## src/rtl/acorn_pkg.sv

```systemverilog
// Shared constants and phase encoding for the ACORN-128 bit-serial phase sequencer.
package acorn_pkg;

  localparam int unsigned INIT_STEPS   = 1792;
  localparam int unsigned PAD_STEPS    = 256;
  localparam int unsigned PAD_CA_STEPS = 128;
  localparam int unsigned FINAL_STEPS  = 768;
  localparam int unsigned TAG_START    = 640;
  localparam int unsigned KEY_BITS     = 128;
  localparam int unsigned SCNT_W       = 11;

  typedef enum logic [2:0] {
    PH_IDLE    = 3'd0,
    PH_INIT    = 3'd1,
    PH_AD      = 3'd2,
    PH_AD_PAD  = 3'd3,
    PH_ENC     = 3'd4,
    PH_ENC_PAD = 3'd5,
    PH_FINAL   = 3'd6,
    PH_DONE    = 3'd7
  } phase_e;

endpackage

```

## src/rtl/acorn_phase_ctrl_if.sv

```systemverilog
// Start/config inputs, data stream handshake and per-step control outputs of the sequencer.
interface acorn_phase_ctrl_if #(
  parameter int LEN_W = 16
);
  logic             start;
  logic [127:0]     key;
  logic [127:0]     iv;
  logic [LEN_W-1:0] ad_len;
  logic [LEN_W-1:0] msg_len;
  logic             din_valid;
  logic             din;
  logic             din_ready;
  logic             step_en;
  logic             ca;
  logic             cb;
  logic             mbit;
  logic [2:0]       phase;
  logic             ct_valid;
  logic             tag_valid;
  logic             busy;
  logic             done;

  modport master (
    output start, key, iv, ad_len, msg_len, din_valid, din,
    input  din_ready, step_en, ca, cb, mbit, phase, ct_valid, tag_valid, busy, done
  );

  modport slave (
    input  start, key, iv, ad_len, msg_len, din_valid, din,
    output din_ready, step_en, ca, cb, mbit, phase, ct_valid, tag_valid, busy, done
  );
endinterface

```

## src/rtl/acorn_init_mbit_sel.sv

```systemverilog
// INIT-phase message bit: key, then IV, then key[0] inverted once, then key repeated.
module acorn_init_mbit_sel
  import acorn_pkg::*;
(
  input  logic [KEY_BITS-1:0] key,
  input  logic [KEY_BITS-1:0] iv,
  input  logic [SCNT_W-1:0]   scnt,
  output logic                mbit
);

  localparam logic [SCNT_W-1:0] IV_FIRST = SCNT_W'(KEY_BITS);
  localparam logic [SCNT_W-1:0] IV_END   = SCNT_W'(2 * KEY_BITS);

  logic [$clog2(KEY_BITS)-1:0] idx_s;
  assign idx_s = scnt[$clog2(KEY_BITS)-1:0];

  // Select the INIT message bit for the current step index.
  always_comb begin
    if (scnt < IV_FIRST) begin
      mbit = key[idx_s];
    end else if (scnt < IV_END) begin
      mbit = iv[idx_s];
    end else if (scnt == IV_END) begin
      mbit = ~key[0];
    end else begin
      mbit = key[idx_s];
    end
  end

endmodule

```

## src/rtl/acorn_phase_ctrl.sv

```systemverilog
// ACORN-128 phase sequencer: walks INIT/AD/pad/ENC/pad/FINAL and emits one step's control bits per cycle.
module acorn_phase_ctrl
  import acorn_pkg::*;
#(
  parameter int LEN_W = 16
) (
  input  logic               clk,
  input  logic               rst_n,
  acorn_phase_ctrl_if.slave  bus
);

  localparam logic [SCNT_W-1:0] SCNT_ZERO  = {SCNT_W{1'b0}};
  localparam logic [SCNT_W-1:0] SCNT_ONE   = SCNT_W'(1);
  localparam logic [SCNT_W-1:0] INIT_LAST  = SCNT_W'(INIT_STEPS - 1);
  localparam logic [SCNT_W-1:0] PAD_LAST   = SCNT_W'(PAD_STEPS - 1);
  localparam logic [SCNT_W-1:0] PAD_CA_END = SCNT_W'(PAD_CA_STEPS);
  localparam logic [SCNT_W-1:0] FINAL_LAST = SCNT_W'(FINAL_STEPS - 1);
  localparam logic [SCNT_W-1:0] TAG_FIRST  = SCNT_W'(TAG_START);
  localparam logic [LEN_W-1:0]  LEN_ZERO   = {LEN_W{1'b0}};
  localparam logic [LEN_W-1:0]  LEN_ONE    = LEN_W'(1);

  phase_e              state_q, state_d;
  logic [SCNT_W-1:0]   scnt_q, scnt_d;
  logic [LEN_W-1:0]    dcnt_q, dcnt_d;
  logic [LEN_W-1:0]    ad_len_q, ad_len_d;
  logic [LEN_W-1:0]    msg_len_q, msg_len_d;
  logic [KEY_BITS-1:0] key_q, key_d;
  logic [KEY_BITS-1:0] iv_q, iv_d;

  logic init_mbit_s;
  logic step_en_s, ca_s, cb_s, mbit_s, din_ready_s, ct_valid_s, tag_valid_s, busy_s, done_s;

  acorn_init_mbit_sel u_init_mbit_sel (
    .key  (key_q),
    .iv   (iv_q),
    .scnt (scnt_q),
    .mbit (init_mbit_s)
  );

  // Next-state, counter and per-step control decode.
  always_comb begin
    state_d     = state_q;
    scnt_d      = scnt_q;
    dcnt_d      = dcnt_q;
    ad_len_d    = ad_len_q;
    msg_len_d   = msg_len_q;
    key_d       = key_q;
    iv_d        = iv_q;
    step_en_s   = 1'b0;
    ca_s        = 1'b0;
    cb_s        = 1'b0;
    mbit_s      = 1'b0;
    din_ready_s = 1'b0;
    ct_valid_s  = 1'b0;
    tag_valid_s = 1'b0;
    busy_s      = 1'b0;
    done_s      = 1'b0;

    case (state_q)
      PH_IDLE: begin
        if (bus.start) begin
          state_d   = PH_INIT;
          key_d     = bus.key;
          iv_d      = bus.iv;
          ad_len_d  = bus.ad_len;
          msg_len_d = bus.msg_len;
          scnt_d    = SCNT_ZERO;
          dcnt_d    = LEN_ZERO;
        end else begin
          state_d = PH_IDLE;
        end
      end
      PH_INIT: begin
        busy_s    = 1'b1;
        step_en_s = 1'b1;
        ca_s      = 1'b1;
        cb_s      = 1'b1;
        mbit_s    = init_mbit_s;
        if (scnt_q == INIT_LAST) begin
          scnt_d  = SCNT_ZERO;
          state_d = (ad_len_q != LEN_ZERO) ? PH_AD : PH_AD_PAD;
        end else begin
          scnt_d = scnt_q + SCNT_ONE;
        end
      end
      PH_AD: begin
        busy_s      = 1'b1;
        din_ready_s = 1'b1;
        if (bus.din_valid) begin
          step_en_s = 1'b1;
          ca_s      = 1'b1;
          cb_s      = 1'b1;
          mbit_s    = bus.din;
          if (dcnt_q == ad_len_q - LEN_ONE) begin
            dcnt_d  = LEN_ZERO;
            state_d = PH_AD_PAD;
          end else begin
            dcnt_d = dcnt_q + LEN_ONE;
          end
        end else begin
          step_en_s = 1'b0;
        end
      end
      PH_AD_PAD, PH_ENC_PAD: begin
        busy_s    = 1'b1;
        step_en_s = 1'b1;
        mbit_s    = (scnt_q == SCNT_ZERO);
        ca_s      = (scnt_q < PAD_CA_END);
        cb_s      = (state_q == PH_AD_PAD);
        if (scnt_q == PAD_LAST) begin
          scnt_d = SCNT_ZERO;
          if (state_q == PH_ENC_PAD) begin
            state_d = PH_FINAL;
          end else begin
            state_d = (msg_len_q != LEN_ZERO) ? PH_ENC : PH_ENC_PAD;
          end
        end else begin
          scnt_d = scnt_q + SCNT_ONE;
        end
      end
      PH_ENC: begin
        busy_s      = 1'b1;
        din_ready_s = 1'b1;
        if (bus.din_valid) begin
          step_en_s  = 1'b1;
          ca_s       = 1'b1;
          cb_s       = 1'b0;
          mbit_s     = bus.din;
          ct_valid_s = 1'b1;
          if (dcnt_q == msg_len_q - LEN_ONE) begin
            dcnt_d  = LEN_ZERO;
            state_d = PH_ENC_PAD;
          end else begin
            dcnt_d = dcnt_q + LEN_ONE;
          end
        end else begin
          step_en_s = 1'b0;
        end
      end
      PH_FINAL: begin
        busy_s      = 1'b1;
        step_en_s   = 1'b1;
        ca_s        = 1'b1;
        cb_s        = 1'b1;
        tag_valid_s = (scnt_q >= TAG_FIRST);
        if (scnt_q == FINAL_LAST) begin
          scnt_d  = SCNT_ZERO;
          state_d = PH_DONE;
        end else begin
          scnt_d = scnt_q + SCNT_ONE;
        end
      end
      PH_DONE: begin
        done_s  = 1'b1;
        state_d = PH_IDLE;
      end
      default: begin
        state_d = PH_IDLE;
      end
    endcase
  end

  // State, counters and latched run configuration.
  always_ff @(posedge clk or negedge rst_n) begin
    if (!rst_n) begin
      state_q   <= PH_IDLE;
      scnt_q    <= SCNT_ZERO;
      dcnt_q    <= LEN_ZERO;
      ad_len_q  <= LEN_ZERO;
      msg_len_q <= LEN_ZERO;
      key_q     <= {KEY_BITS{1'b0}};
      iv_q      <= {KEY_BITS{1'b0}};
    end else begin
      state_q   <= state_d;
      scnt_q    <= scnt_d;
      dcnt_q    <= dcnt_d;
      ad_len_q  <= ad_len_d;
      msg_len_q <= msg_len_d;
      key_q     <= key_d;
      iv_q      <= iv_d;
    end
  end

  assign bus.step_en   = step_en_s;
  assign bus.ca        = ca_s;
  assign bus.cb        = cb_s;
  assign bus.mbit      = mbit_s;
  assign bus.din_ready = din_ready_s;
  assign bus.ct_valid  = ct_valid_s;
  assign bus.tag_valid = tag_valid_s;
  assign bus.busy      = busy_s;
  assign bus.done      = done_s;
  assign bus.phase     = state_q;

endmodule

```

## src/flat_wrapper.sv

```systemverilog
// flat-port wrapper written by rule: the top's interface ports become plain ports
module acorn_phase_ctrl_flat import acorn_pkg::*;
#(
  parameter int LEN_W = 16
)
  (clk, rst_n, bus_start, bus_key, bus_iv, bus_ad_len, bus_msg_len, bus_din_valid, bus_din, bus_din_ready, bus_step_en, bus_ca, bus_cb, bus_mbit, bus_phase, bus_ct_valid, bus_tag_valid, bus_busy, bus_done);
  acorn_phase_ctrl_if #(.LEN_W(LEN_W)) bus_i ();
  input  logic clk;
  input  logic rst_n;
  input wire logic [$bits(bus_i.start)-1:0] bus_start;
  input wire logic [$bits(bus_i.key)-1:0] bus_key;
  input wire logic [$bits(bus_i.iv)-1:0] bus_iv;
  input wire logic [$bits(bus_i.ad_len)-1:0] bus_ad_len;
  input wire logic [$bits(bus_i.msg_len)-1:0] bus_msg_len;
  input wire logic [$bits(bus_i.din_valid)-1:0] bus_din_valid;
  input wire logic [$bits(bus_i.din)-1:0] bus_din;
  output wire logic [$bits(bus_i.din_ready)-1:0] bus_din_ready;
  output wire logic [$bits(bus_i.step_en)-1:0] bus_step_en;
  output wire logic [$bits(bus_i.ca)-1:0] bus_ca;
  output wire logic [$bits(bus_i.cb)-1:0] bus_cb;
  output wire logic [$bits(bus_i.mbit)-1:0] bus_mbit;
  output wire logic [$bits(bus_i.phase)-1:0] bus_phase;
  output wire logic [$bits(bus_i.ct_valid)-1:0] bus_ct_valid;
  output wire logic [$bits(bus_i.tag_valid)-1:0] bus_tag_valid;
  output wire logic [$bits(bus_i.busy)-1:0] bus_busy;
  output wire logic [$bits(bus_i.done)-1:0] bus_done;
  assign bus_i.start = bus_start;
  assign bus_i.key = bus_key;
  assign bus_i.iv = bus_iv;
  assign bus_i.ad_len = bus_ad_len;
  assign bus_i.msg_len = bus_msg_len;
  assign bus_i.din_valid = bus_din_valid;
  assign bus_i.din = bus_din;
  assign bus_din_ready = bus_i.din_ready;
  assign bus_step_en = bus_i.step_en;
  assign bus_ca = bus_i.ca;
  assign bus_cb = bus_i.cb;
  assign bus_mbit = bus_i.mbit;
  assign bus_phase = bus_i.phase;
  assign bus_ct_valid = bus_i.ct_valid;
  assign bus_tag_valid = bus_i.tag_valid;
  assign bus_busy = bus_i.busy;
  assign bus_done = bus_i.done;
  acorn_phase_ctrl #(.LEN_W(LEN_W)) u_core (.clk(clk), .rst_n(rst_n), .bus(bus_i));
endmodule
```

## config.mk

```make
export PLATFORM = ihp-sg13g2
export DESIGN_NAME = acorn_phase_ctrl_flat
export DESIGN_NICKNAME = d
export VERILOG_FILES = /design/src/rtl/acorn_pkg.sv /design/src/rtl/acorn_phase_ctrl_if.sv /design/src/rtl/acorn_init_mbit_sel.sv /design/src/rtl/acorn_phase_ctrl.sv /design/src/flat_wrapper.sv
export SDC_FILE = /design/constraint.sdc
export NUM_CORES = 1
export LEC_CHECK = 0
export BUFFER_PORTS_ARGS = -buffer_cell sg13g2_buf_2
export CORE_MARGIN = 20
export CORE_UTILIZATION = 51
export CTS_CLUSTER_SIZE = 7
export DETAILED_ROUTE_END_ITERATION = 8
export PLACE_DENSITY = 0.78
export SLEW_MARGIN = 20
export SYNTH_ARGS = -nofsm -noshare
export SYNTH_HDL_FRONTEND = slang
export SYNTH_HIERARCHICAL = 1
export SYNTH_SLANG_ARGS = --single-unit
```

## constraint.sdc

```tcl
create_clock -name clk -period 1.8 [get_ports clk]
set_input_delay 0.27 -clock clk [delete_from_list [all_inputs] [get_ports clk]]
set_output_delay 0.27 -clock clk [all_outputs]
set_load 0.1 [all_outputs]
```

==> run summary, run 1 <==
Sequential share of power - 0.511
Fmax achieved - 408 MHz
CP Launch Type - flip-flop
Sw Share - 0.231
Clock network power share - 0.210
Mapped Nets - 1508
Fraction of layout cells with a size suffix above 1 - 0.272
Critical path endpoint category - primary output
Clk buf depth - 3
Worst R2R End - u_core/dcnt_q[12]$_DFFE_PN0P_
Comb pwr share - 0.279
Initial cell density of the core - 0.520
RSZ-0062 raised after global routing - true
Gr ovfl total - 0
Routed Antenna Nets - 0
Worst Tran Pin Value - 0.306 ns
Final GP Congestion - 0.600
Via density per instance - 6.63
Worst Slack Setup Final - -0.652 ns
Core area - 55900 sq um
Die height - 279 um
All-Layer GR Usage - 0.112
Max-fanout violation count - 0
Clock Tree Root - buf_8
Synthesis Warnings - 5
Wirelength, routed - 67400 um
Cell variety after synth - 36
Wire per inst - 38.0 um
Setup Viol. Count Final - 1
Tap cell count - 0
Placement Rows - 62
Die ar. - 77700 sq um
Global-route wire length before repair - 98600 um
CP Cell Sequence - buf_8 -> mux4_1 -> and2_1 -> a21oi_1 -> a21oi_1 -> a221oi_1 -> nor4_2 -> or4_1 -> a22oi_1 -> nor2_1 -> a21o_2 -> buf_16
Pleak - 1560 nW
Max-cap violation count - 0
Hold WS - 0.144 ns
Top Ports - 305
Most frequent cells in the layout - buf_2 (336), mux2_1 (315), dfrbpq_1 (309)
Sequential share of the synthesized area - 0.536
PortBufs - 304
Non-filler cells in the finished layout - 1771
Top Family by Delay on Critical Path - compound AO/OA/AOI/OAI gates
Arrival time at the worst endpoint - 2.18 ns
Layout fillers - 2485
Hold path endpoint - u_core/ad_len_q[4]$_DFFE_PN0P_
WP buf/inv - 2
Reg2reg path depth - 11
CP required - 1.53 ns
Hpwl dp - 54100 um
Clock-pin slew on the worst setup and hold paths - 0.02 ns
Min-delay src - bus_ad_len[4]
Slew headroom - 0.878
Largest stage delay, worst path - 0.30 ns
Slowest library cell on the worst path - or4_1
Final Skew - 0.00732 ns
Vias in the first global route - 12600
Slew Viols, Final - 0
Drt initial violations - 622
Area delta synth->final - 24.1%
CP Class - reg -> out
Period minus WS final - 2.45 ns
Initial DRT Pass Iterations - 5
Psw - 7.09 mW
Syn Inst Count - 1215
Min-Delay Path Depth - 2
Largest net degree at the start of global routing - 9
Reg2Reg Launch Point - u_core/ad_len_q[3]$_DFFE_PN0P_
Via count - 11700
CTS tree - done
Critical path depth in cells - 12
Final Util - 0.646
Dpl cells - 1694
Peak supply drop - 0.00909 V
Fin nets - 2054
Num CTS Buffers - 55
Post-synthesis cell area - 29100 sq um
Cell mode on critical path - a21oi_1
Failing checks - negative setup slack
# DRC - 0
Clk Latency, worst-skew pair - 0.32 ns
Hold Violations, Final - 0
Die Width - 279 um
PwrDens - 849 nW/um^2
Outcome - finished with violations
Place WS - -0.315 ns
Commonest non-fill, non-tap cell in the layout - buf_2
Pwr Total - 30.6 mW
R2R setup slack - 0 ns
Number of diodes - 0
Synth Area per Inst - 23.9 sq um
Synth Register Bits - 318
H-tree Lvls - 3
Worst Hold Class - in -> reg
Period Utilization, post-route - 1.36
CP Max Fanout - 5
P_int - 23.6 mW
Initial antenna violation count - 0
Clock Sinks - 318
==> stage by stage <==
step / TNS (ns) / cell area (sq um)
3_5_place_dp: -0.655 / 33300
2_1_floorplan: -0.111 / 29100
6_report: -0.652 / 36100
5_1_grt: -1.60 / 36100
4_1_cts: -0.636 / 35900
3_3_place_gp: -0.309 / 33300
==> worst register-to-register path, delay by kind of cell (launching register included) <==
kind,cells,stage delay [ns]
buffers and inverters,3,0.36
xor gates and xnor gates,1,0.13
AOI/OAI and AO/OA,1,0.10
and+or+nand+nor,6,0.90
DFF,1,0.19
==> cells in the mapped netlist <==
| cell type | instances | area share |
|---|---|---|
| or4_1 | 8 | 0.0040 |
| mux4_1 | 63 | 0.083 |
| buf_2 | 1 | 0.00031 |
| buf_8 | 13 | 0.011 |
| nand4_1 | 13 | 0.0049 |
| nor2b_1 | 17 | 0.0053 |
| xor2_1 | 15 | 0.0075 |
| or3_1 | 4 | 0.0017 |
| mux2_1 | 315 | 0.20 |
| nand3b_1 | 3 | 0.0013 |
| buf_1 | 73 | 0.018 |
| nor4_1 | 18 | 0.0067 |
| xnor2_1 | 26 | 0.013 |
| nor2_1 | 35 | 0.0087 |
| and2_1 | 19 | 0.0059 |
| nand2_1 | 31 | 0.0077 |
| a221oi_1 | 11 | 0.0055 |
| or2_2 | 1 | 0.00037 |
| o21ai_1 | 44 | 0.014 |
| a22oi_1 | 11 | 0.0041 |
| and4_1 | 9 | 0.0045 |
| a21o_1 | 13 | 0.0057 |
| and3_1 | 3 | 0.0013 |
| or2_1 | 10 | 0.0031 |
| nor2b_2 | 1 | 0.00044 |
| nor3_1 | 22 | 0.0069 |
| buf_4 | 8 | 0.0040 |
| nand2_2 | 1 | 0.00037 |
| nor4_2 | 5 | 0.0037 |
| buf_16 | 5 | 0.0078 |
| nand3_1 | 23 | 0.0072 |
| nand2b_1 | 22 | 0.0069 |
| a21oi_1 | 29 | 0.0090 |
| dfrbpq_1 | 318 | 0.54 |
| nor3_2 | 1 | 0.00056 |
| inv_1 | 24 | 0.0045 |
==> final cells by class <==
type	count	area [sq um]	area share
clock inverter	1	10.9	0.000302
sequential	318	15600	0.432
clock buffer	66	2450	0.0680
multi-input combinational	773	12300	0.342
inverter	24	131	0.00362
timing repair buffer	589	5560	0.154
==> state kept, by name (all words and copies together), names as in the netlist <==
register,flops
u_core/ad_len_q,16
u_core/key_q,128
u_core/bus.phase,3
u_core/iv_q,128
u_core/scnt_q,11
u_core/dcnt_q,16
u_core/msg_len_q,16
==> repair_timing <==
action	4_1_cts	5_1_grt
hold buffers	0	0
resized for setup	14	29
setup endpoints to repair	19	36
setup buffers	5	5
pin swaps	7	19
==> logic make-up after synthesis <==
group | Yosys count | share of synthesized area
mux | 378 | 0.279
buf+inv | 124 | 0.0453
compound gates | 108 | 0.0380
simple gates | 246 | 0.0816
flops | 318 | 0.536
xor+xnor | 41 | 0.0205
==> worst max-delay path by stage <==
stage,startpoint,endpoint,slack [ns]
final,u_core/scnt_q[2]$_DFFE_PN0P_,bus_mbit,-0.65
after global routing,u_core/scnt_q[2]$_DFFE_PN0P_,bus_mbit,-0.75
after CTS,u_core/scnt_q[2]$_DFFE_PN0P_,bus_mbit,-0.64
after detailed placement,u_core/scnt_q[0]$_DFFE_PN0P_,bus_mbit,-0.32
after global placement,u_core/scnt_q[0]$_DFFE_PN0P_,bus_mbit,-0.28
after floorplan,u_core/scnt_q[2]$_DFFE_PN0P_,bus_mbit,-0.07
==> power by group through the flow <==
| stage | clock network (mW) | registers, mW | logic, mW |
|---|---|---|---|
| 2_1_floorplan | 0 | 14.9 | 6.42 |
| 3_3_place_gp | 0 | 15.7 | 7.99 |
| 3_5_place_dp | 0 | 15.6 | 8.25 |
| 4_1_cts | 6.43 | 15.6 | 8.40 |
| 5_1_grt | 6.69 | 15.9 | 9.09 |
| 6_report | 6.42 | 15.7 | 8.56 |
==> metal layers <==
metal	track usage	wire, um	vias to the layer above
Metal3	0.184	30800	257
Metal4	0.00344	1970	4
Metal2	0.267	34600	5601
Metal5	0	6	-
Metal1	-	-	5887
No activity file was read; power rests on OpenSTA's default activity.
==> inputs of run 2 (changes only) <==
--- a/config.mk
+++ b/config.mk
@@ -7,10 +7,10 @@
 export LEC_CHECK = 0
 export BUFFER_PORTS_ARGS = -buffer_cell sg13g2_buf_2
 export CORE_MARGIN = 20
-export CORE_UTILIZATION = 51
+export CORE_UTILIZATION = 35
 export CTS_CLUSTER_SIZE = 7
 export DETAILED_ROUTE_END_ITERATION = 8
-export PLACE_DENSITY = 0.78
+export PLACE_DENSITY = 0.57
 export SLEW_MARGIN = 20
 export SYNTH_ARGS = -nofsm -noshare
 export SYNTH_HDL_FRONTEND = slang
==> run 2 against run 1 <==
The flow still finishes with violations (negative setup slack). Total power is 3.3% higher. Worst hold slack improved by 0.032 ns. Global-route usage fell by 2.4 points. Register-to-register slack is essentially flat. Clock power is 8.6% higher. Critical path depth up 1. Via count increased by 1.3%. Routed wire length increased by 8.3%. Core utilization is 19 points lower. Worst setup slack gained 0.065 ns. Sequential share of layout area down 1.3 points. Cell area up 3.0%. Critical path type unchanged. Critical endpoint unchanged.
==> run summary, run 2 (same netlist as run 1, synthesis figures left out) <==
Final Skew - 0.0160 ns
Final GP Congestion - 0.601
CTS tree - done
Place WS - -0.305 ns
Hold Violations, Final - 0
Arrival time at the worst endpoint - 2.12 ns
Worst Hold Class - in -> reg
Commonest non-fill, non-tap cell in the layout - buf_2
Clock Sinks - 318
CP Cell Sequence - buf_2 -> buf_8 -> mux4_1 -> and2_1 -> a21oi_1 -> a21oi_1 -> a221oi_1 -> nor4_1 -> or4_1 -> a22oi_1 -> nor2_1 -> a21o_2 -> buf_16
Slew headroom - 0.891
Placement Rows - 75
Top sig layer - Metal4
Most frequent cells in the layout - buf_2 (348), mux2_1 (315), dfrbpq_1 (311)
Failing checks - negative setup slack
Largest stage delay, worst path - 0.28 ns
Top Ports - 305
Largest net degree at the start of global routing - 9
Fraction of layout cells with a size suffix above 1 - 0.260
All-Layer GR Usage - 0.0875
Die ar. - 108000 sq um
Drt initial violations - 628
Core area - 81600 sq um
Top Family by Delay on Critical Path - compound AO/OA/AOI/OAI gates
Clk buf depth - 3
Wirelength, routed - 73000 um
Pleak - 3090 nW
Clock Tree Root - buf_16
Area delta synth->final - 27.8%
TNS Setup - -0.607 ns
Vias in the first global route - 13200
Max-fanout violation count - 0
Period minus WS final - 2.39 ns
Biggest regs - u_core/iv_q x128, u_core/key_q x128
Initial antenna violation count - 0
# DRC - 0
Pwr Total - 31.7 mW
Tap cell count - 0
Clk Latency, worst-skew pair - 0.29 ns
Wire per inst - 38.9 um
Max-cap violation count - 0
Via count - 11900
Initial DRT Pass Iterations - 4
PwrDens - 852 nW/um^2
Metal3 WL - 34200 um
Gr ovfl total - 0
Routed Antenna Nets - 0
Fin nets - 2156
CP required - 1.53 ns
PortBufs - 304
Die height - 328 um
Cell mode on critical path - a21oi_1
CP Class - reg -> out
Via density per instance - 6.34
Outcome - finished with violations
Number of diodes - 0
Metal4 WL - 1360 um
Setup Viol. Count Final - 6
Final Util - 0.455
Fmax achieved - 419 MHz
Hold WS - 0.176 ns
Period Utilization, post-route - 1.33
Num CTS Buffers - 55
Hpwl dp - 60100 um
RSZ-0062 raised after global routing - true
WP buf/inv - 3
Peak supply drop - 0.00787 V
Initial cell density of the core - 0.356
Die Width - 328 um
Worst Tran Pin Value - 0.272 ns
Slew Viols, Final - 0
DRT Metal2 WL - 37400 um
Worst Slack Setup Final - -0.587 ns
Critical path endpoint category - primary output
Clock-pin slew on the worst setup and hold paths - 0.03 ns
H-tree Lvls - 3
CP Launch Type - flip-flop
Slowest library cell on the worst path - or4_1
CP Max Fanout - 5
Global-route wire length before repair - 105000 um
[run 2: final timing paths]
kind / cells past startpoint / slack [ns] / from / endpoint
max: 13 / -0.59 / u_core/scnt_q[0]$_DFFE_PN0P_ / bus_mbit
min: 2 / 0.18 / bus_key[95] / u_core/key_q[95]$_DFFE_PN0P_
max reg2reg: 12 / -0.01 / u_core/msg_len_q[0]$_DFFE_PN0P_ / u_core/dcnt_q[15]$_DFFE_PN0P_
min reg2reg: 1 / 0.31 / u_core/key_q[56]$_DFFE_PN0P_ / u_core/key_q[56]$_DFFE_PN0P_
max in group asynchronous: 5 / 0.87 / rst_n / u_core/iv_q[87]$_DFFE_PN0P_
min in group asynchronous: 1 / 0.27 / rst_n / u_core/key_q[19]$_DFFE_PN0P_
[run 2: layer usage]
metal,up-vias,GRT usage
Metal1,6101,-
Metal2,5624,0.205
Metal3,181,0.149
Metal4,0,0.00182
Metal5,-,0
[run 2: timing repair]
action	4_1_cts	5_1_grt
setup buffers	1	7
hold buffers	0	0
resized for setup	14	25
setup endpoints to repair	17	25
pin swaps	11	15
[run 2: metrics by stage]
| step | cells | cell area [sq um] |
|---|---|---|
| after floorplan | 1215 | 29100 |
| after global placement | 1797 | 34100 |
| after detailed placement | 1798 | 34100 |
| after CTS | 1871 | 37000 |
| after global routing | 1878 | 37200 |
| final | 1878 | 37200 |
[run 2: final cells by class]
cell class	instances	area, sq um
timing repair buffer	691	6450
clock inverter	1	10.9
sequential	318	15600
inverter	24	131
multi-input combinational	773	12300
clock buffer	71	2690
fill	4600	44500
[run 2: where the power goes]
part | internal [mW] | switching, mW
clock network | 4.69 | 2.28
logic | 5.63 | 3.47
registers | 14.0 | 1.58
==> inputs of run 3 (changes only) <==
--- a/config.mk
+++ b/config.mk
@@ -5,7 +5,7 @@
 export SDC_FILE = /design/constraint.sdc
 export NUM_CORES = 1
 export LEC_CHECK = 0
-export BUFFER_PORTS_ARGS = -buffer_cell sg13g2_buf_2
+export BUFFER_PORTS_ARGS = -buffer_cell sg13g2_buf_4
 export CORE_MARGIN = 20
 export CORE_UTILIZATION = 35
 export CTS_CLUSTER_SIZE = 7
==> run 3 against run 2 <==
The run still ends with negative setup slack unresolved. Register-to-register slack about the same. Maximum frequency fell by 1.7%. Clock skew shrank 0.0082 ns. Critical path depth down 1. Largest power group unchanged.
==> run summary, run 3 (same netlist as run 1, synthesis figures left out) <==
Outcome - finished with violations
Failing checks - negative setup slack
Placement Rows - 75
Fraction of layout cells with a size suffix above 1 - 0.256
Fmax achieved - 412 MHz
Hpwl dp - 60300 um
Slew headroom - 0.876
CTS tree - done
Num CTS Buffers - 55
Cell mode on critical path - buf_16
Core area - 81600 sq um
CP Launch Type - flip-flop
Commonest non-fill, non-tap cell in the layout - buf_1
CP required - 1.53 ns
Peak supply drop - 0.0120 V
Clock Tree Root - buf_16
Clock-pin slew on the worst setup and hold paths - 0.02 ns
CP Cell Sequence - buf_8 -> buf_16 -> buf_16 -> mux4_1 -> mux4_1 -> o21ai_1 -> a221oi_1 -> or4_1 -> a22oi_1 -> nor2_1 -> a21o_2 -> buf_16
Period Utilization, post-route - 1.35
RSZ-0062 raised after global routing - true
Die Width - 328 um
Setup Viol. Count Final - 2
Critical path endpoint category - primary output
Die ar. - 108000 sq um
Via count - 11800
CP Class - reg -> out
Metal4 WL - 871 um
Most frequent cells in the layout - buf_1 (339), mux2_1 (315), buf_4 (313)
Largest stage delay, worst path - 0.25 ns
Area delta synth->final - 34.1%
Tap cell count - 0
Dpl cells - 1820
Max-fanout violation count - 0
Non-filler cells in the finished layout - 1903
Worst Slack Setup Final - -0.627 ns
PwrDens - 816 nW/um^2
Initial antenna violation count - 0
Drt initial violations - 481
Wirelength, routed - 72900 um
Pleak - 3020 nW
# DRC - 0
Largest net degree at the start of global routing - 9
Final GP Congestion - 0.598
CP Max Fanout - 8
Slew Viols, Final - 0
Die height - 328 um
Top Ports - 305
Metal3 WL - 34700 um
Hold Violations, Final - 0
Vias in the first global route - 13300
Final Skew - 0.00783 ns
Max-cap violation count - 0
Global-route wire length before repair - 105000 um
Clk buf depth - 3
Wire per inst - 38.3 um
Final Util - 0.478
Period minus WS final - 2.43 ns
Biggest regs - u_core/iv_q x128, u_core/key_q x128
Worst Tran Pin Value - 0.311 ns
Clock Sinks - 318
All-Layer GR Usage - 0.0874
Initial DRT Pass Iterations - 4
Hold WS - 0.184 ns
Number of diodes - 0
Initial cell density of the core - 0.356
PortBufs - 304
Clk Latency, worst-skew pair - 0.28 ns
Gr ovfl total - 0
DRT Metal2 WL - 37200 um
Pwr Total - 31.8 mW
Worst Hold Class - in -> reg
Via density per instance - 6.22
H-tree Lvls - 3
Routed Antenna Nets - 0
Arrival time at the worst endpoint - 2.16 ns
Fin nets - 2185
Slowest library cell on the worst path - or4_1
run 3: cell types whose count changed in the layout (fill, tap and decap cells not counted), sizes merged:
cell / previous run / this run
buf: 762 / 787
run 3: path summary, 6_finish.rpt:
path	startpoint	slack, ns	to	cells after the start
worst max-delay path	u_core/scnt_q[2]$_DFFE_PN0P_	-0.63	bus_mbit	12
worst min-delay path	bus_iv[33]	0.18	u_core/iv_q[33]$_DFFE_PN0P_	2
worst max register to register	u_core/msg_len_q[1]$_DFFE_PN0P_	0	u_core/dcnt_q[15]$_DFFE_PN0P_	12
worst min register to register	u_core/key_q[102]$_DFFE_PN0P_	0.32	u_core/key_q[102]$_DFFE_PN0P_	1
max in group asynchronous	rst_n	0.90	u_core/iv_q[118]$_DFFE_PN0P_	4
min in group asynchronous	rst_n	0.34	u_core/key_q[7]$_DFFE_PN0P_	2
run 3: per-stage QoR:
stage               instance area, sq um  setup WS [ns]  TNS [ns]
detailed placement                 36000         -0.403    -0.531
global placement                   36000         -0.396    -0.417
finish                             39000         -0.627    -0.630
global route                       39000         -0.778     -1.49
CTS                                38700         -0.689    -0.700
floorplan                          29100        -0.0652    -0.111
run 3: layer usage:
layer   GRT usage  share of wire
Metal5          0              0
Metal4          0          0.012
Metal3      0.150           0.48
Metal2      0.205           0.51
run 3: cell type report:
cell class | count | area [sq um]
repair buffers | 720 | 8280
clock inverters | 1 | 10.9
inverters | 24 | 131
clock buffers | 67 | 2660
multi-input cells | 773 | 12300
fillers | 4501 | 42600
flip-flops and latches | 318 | 15600
run 3: worst max-delay path, delay by kind of cell (launching register included):
kind | cells | cell delay (ns)
muxes | 2 | 0.44
buffers and inverters | 4 | 0.37
AOI/OAI and AO/OA | 4 | 0.53
and+or+nand+nor | 2 | 0.30
DFF | 1 | 0.24
run 3: timing repair:
item	CTS	global route
setup buffers	6	9
endpoints found under the setup margin	18	24
pin swaps	11	22
hold buffers	0	0
resized for setup	8	28
run 3: where the power goes:
part / internal, mW / switching (mW)
registers: 14.0 / 1.51
clock network: 4.67 / 2.27
logic: 5.85 / 3.51
total: 24.5 / 7.29
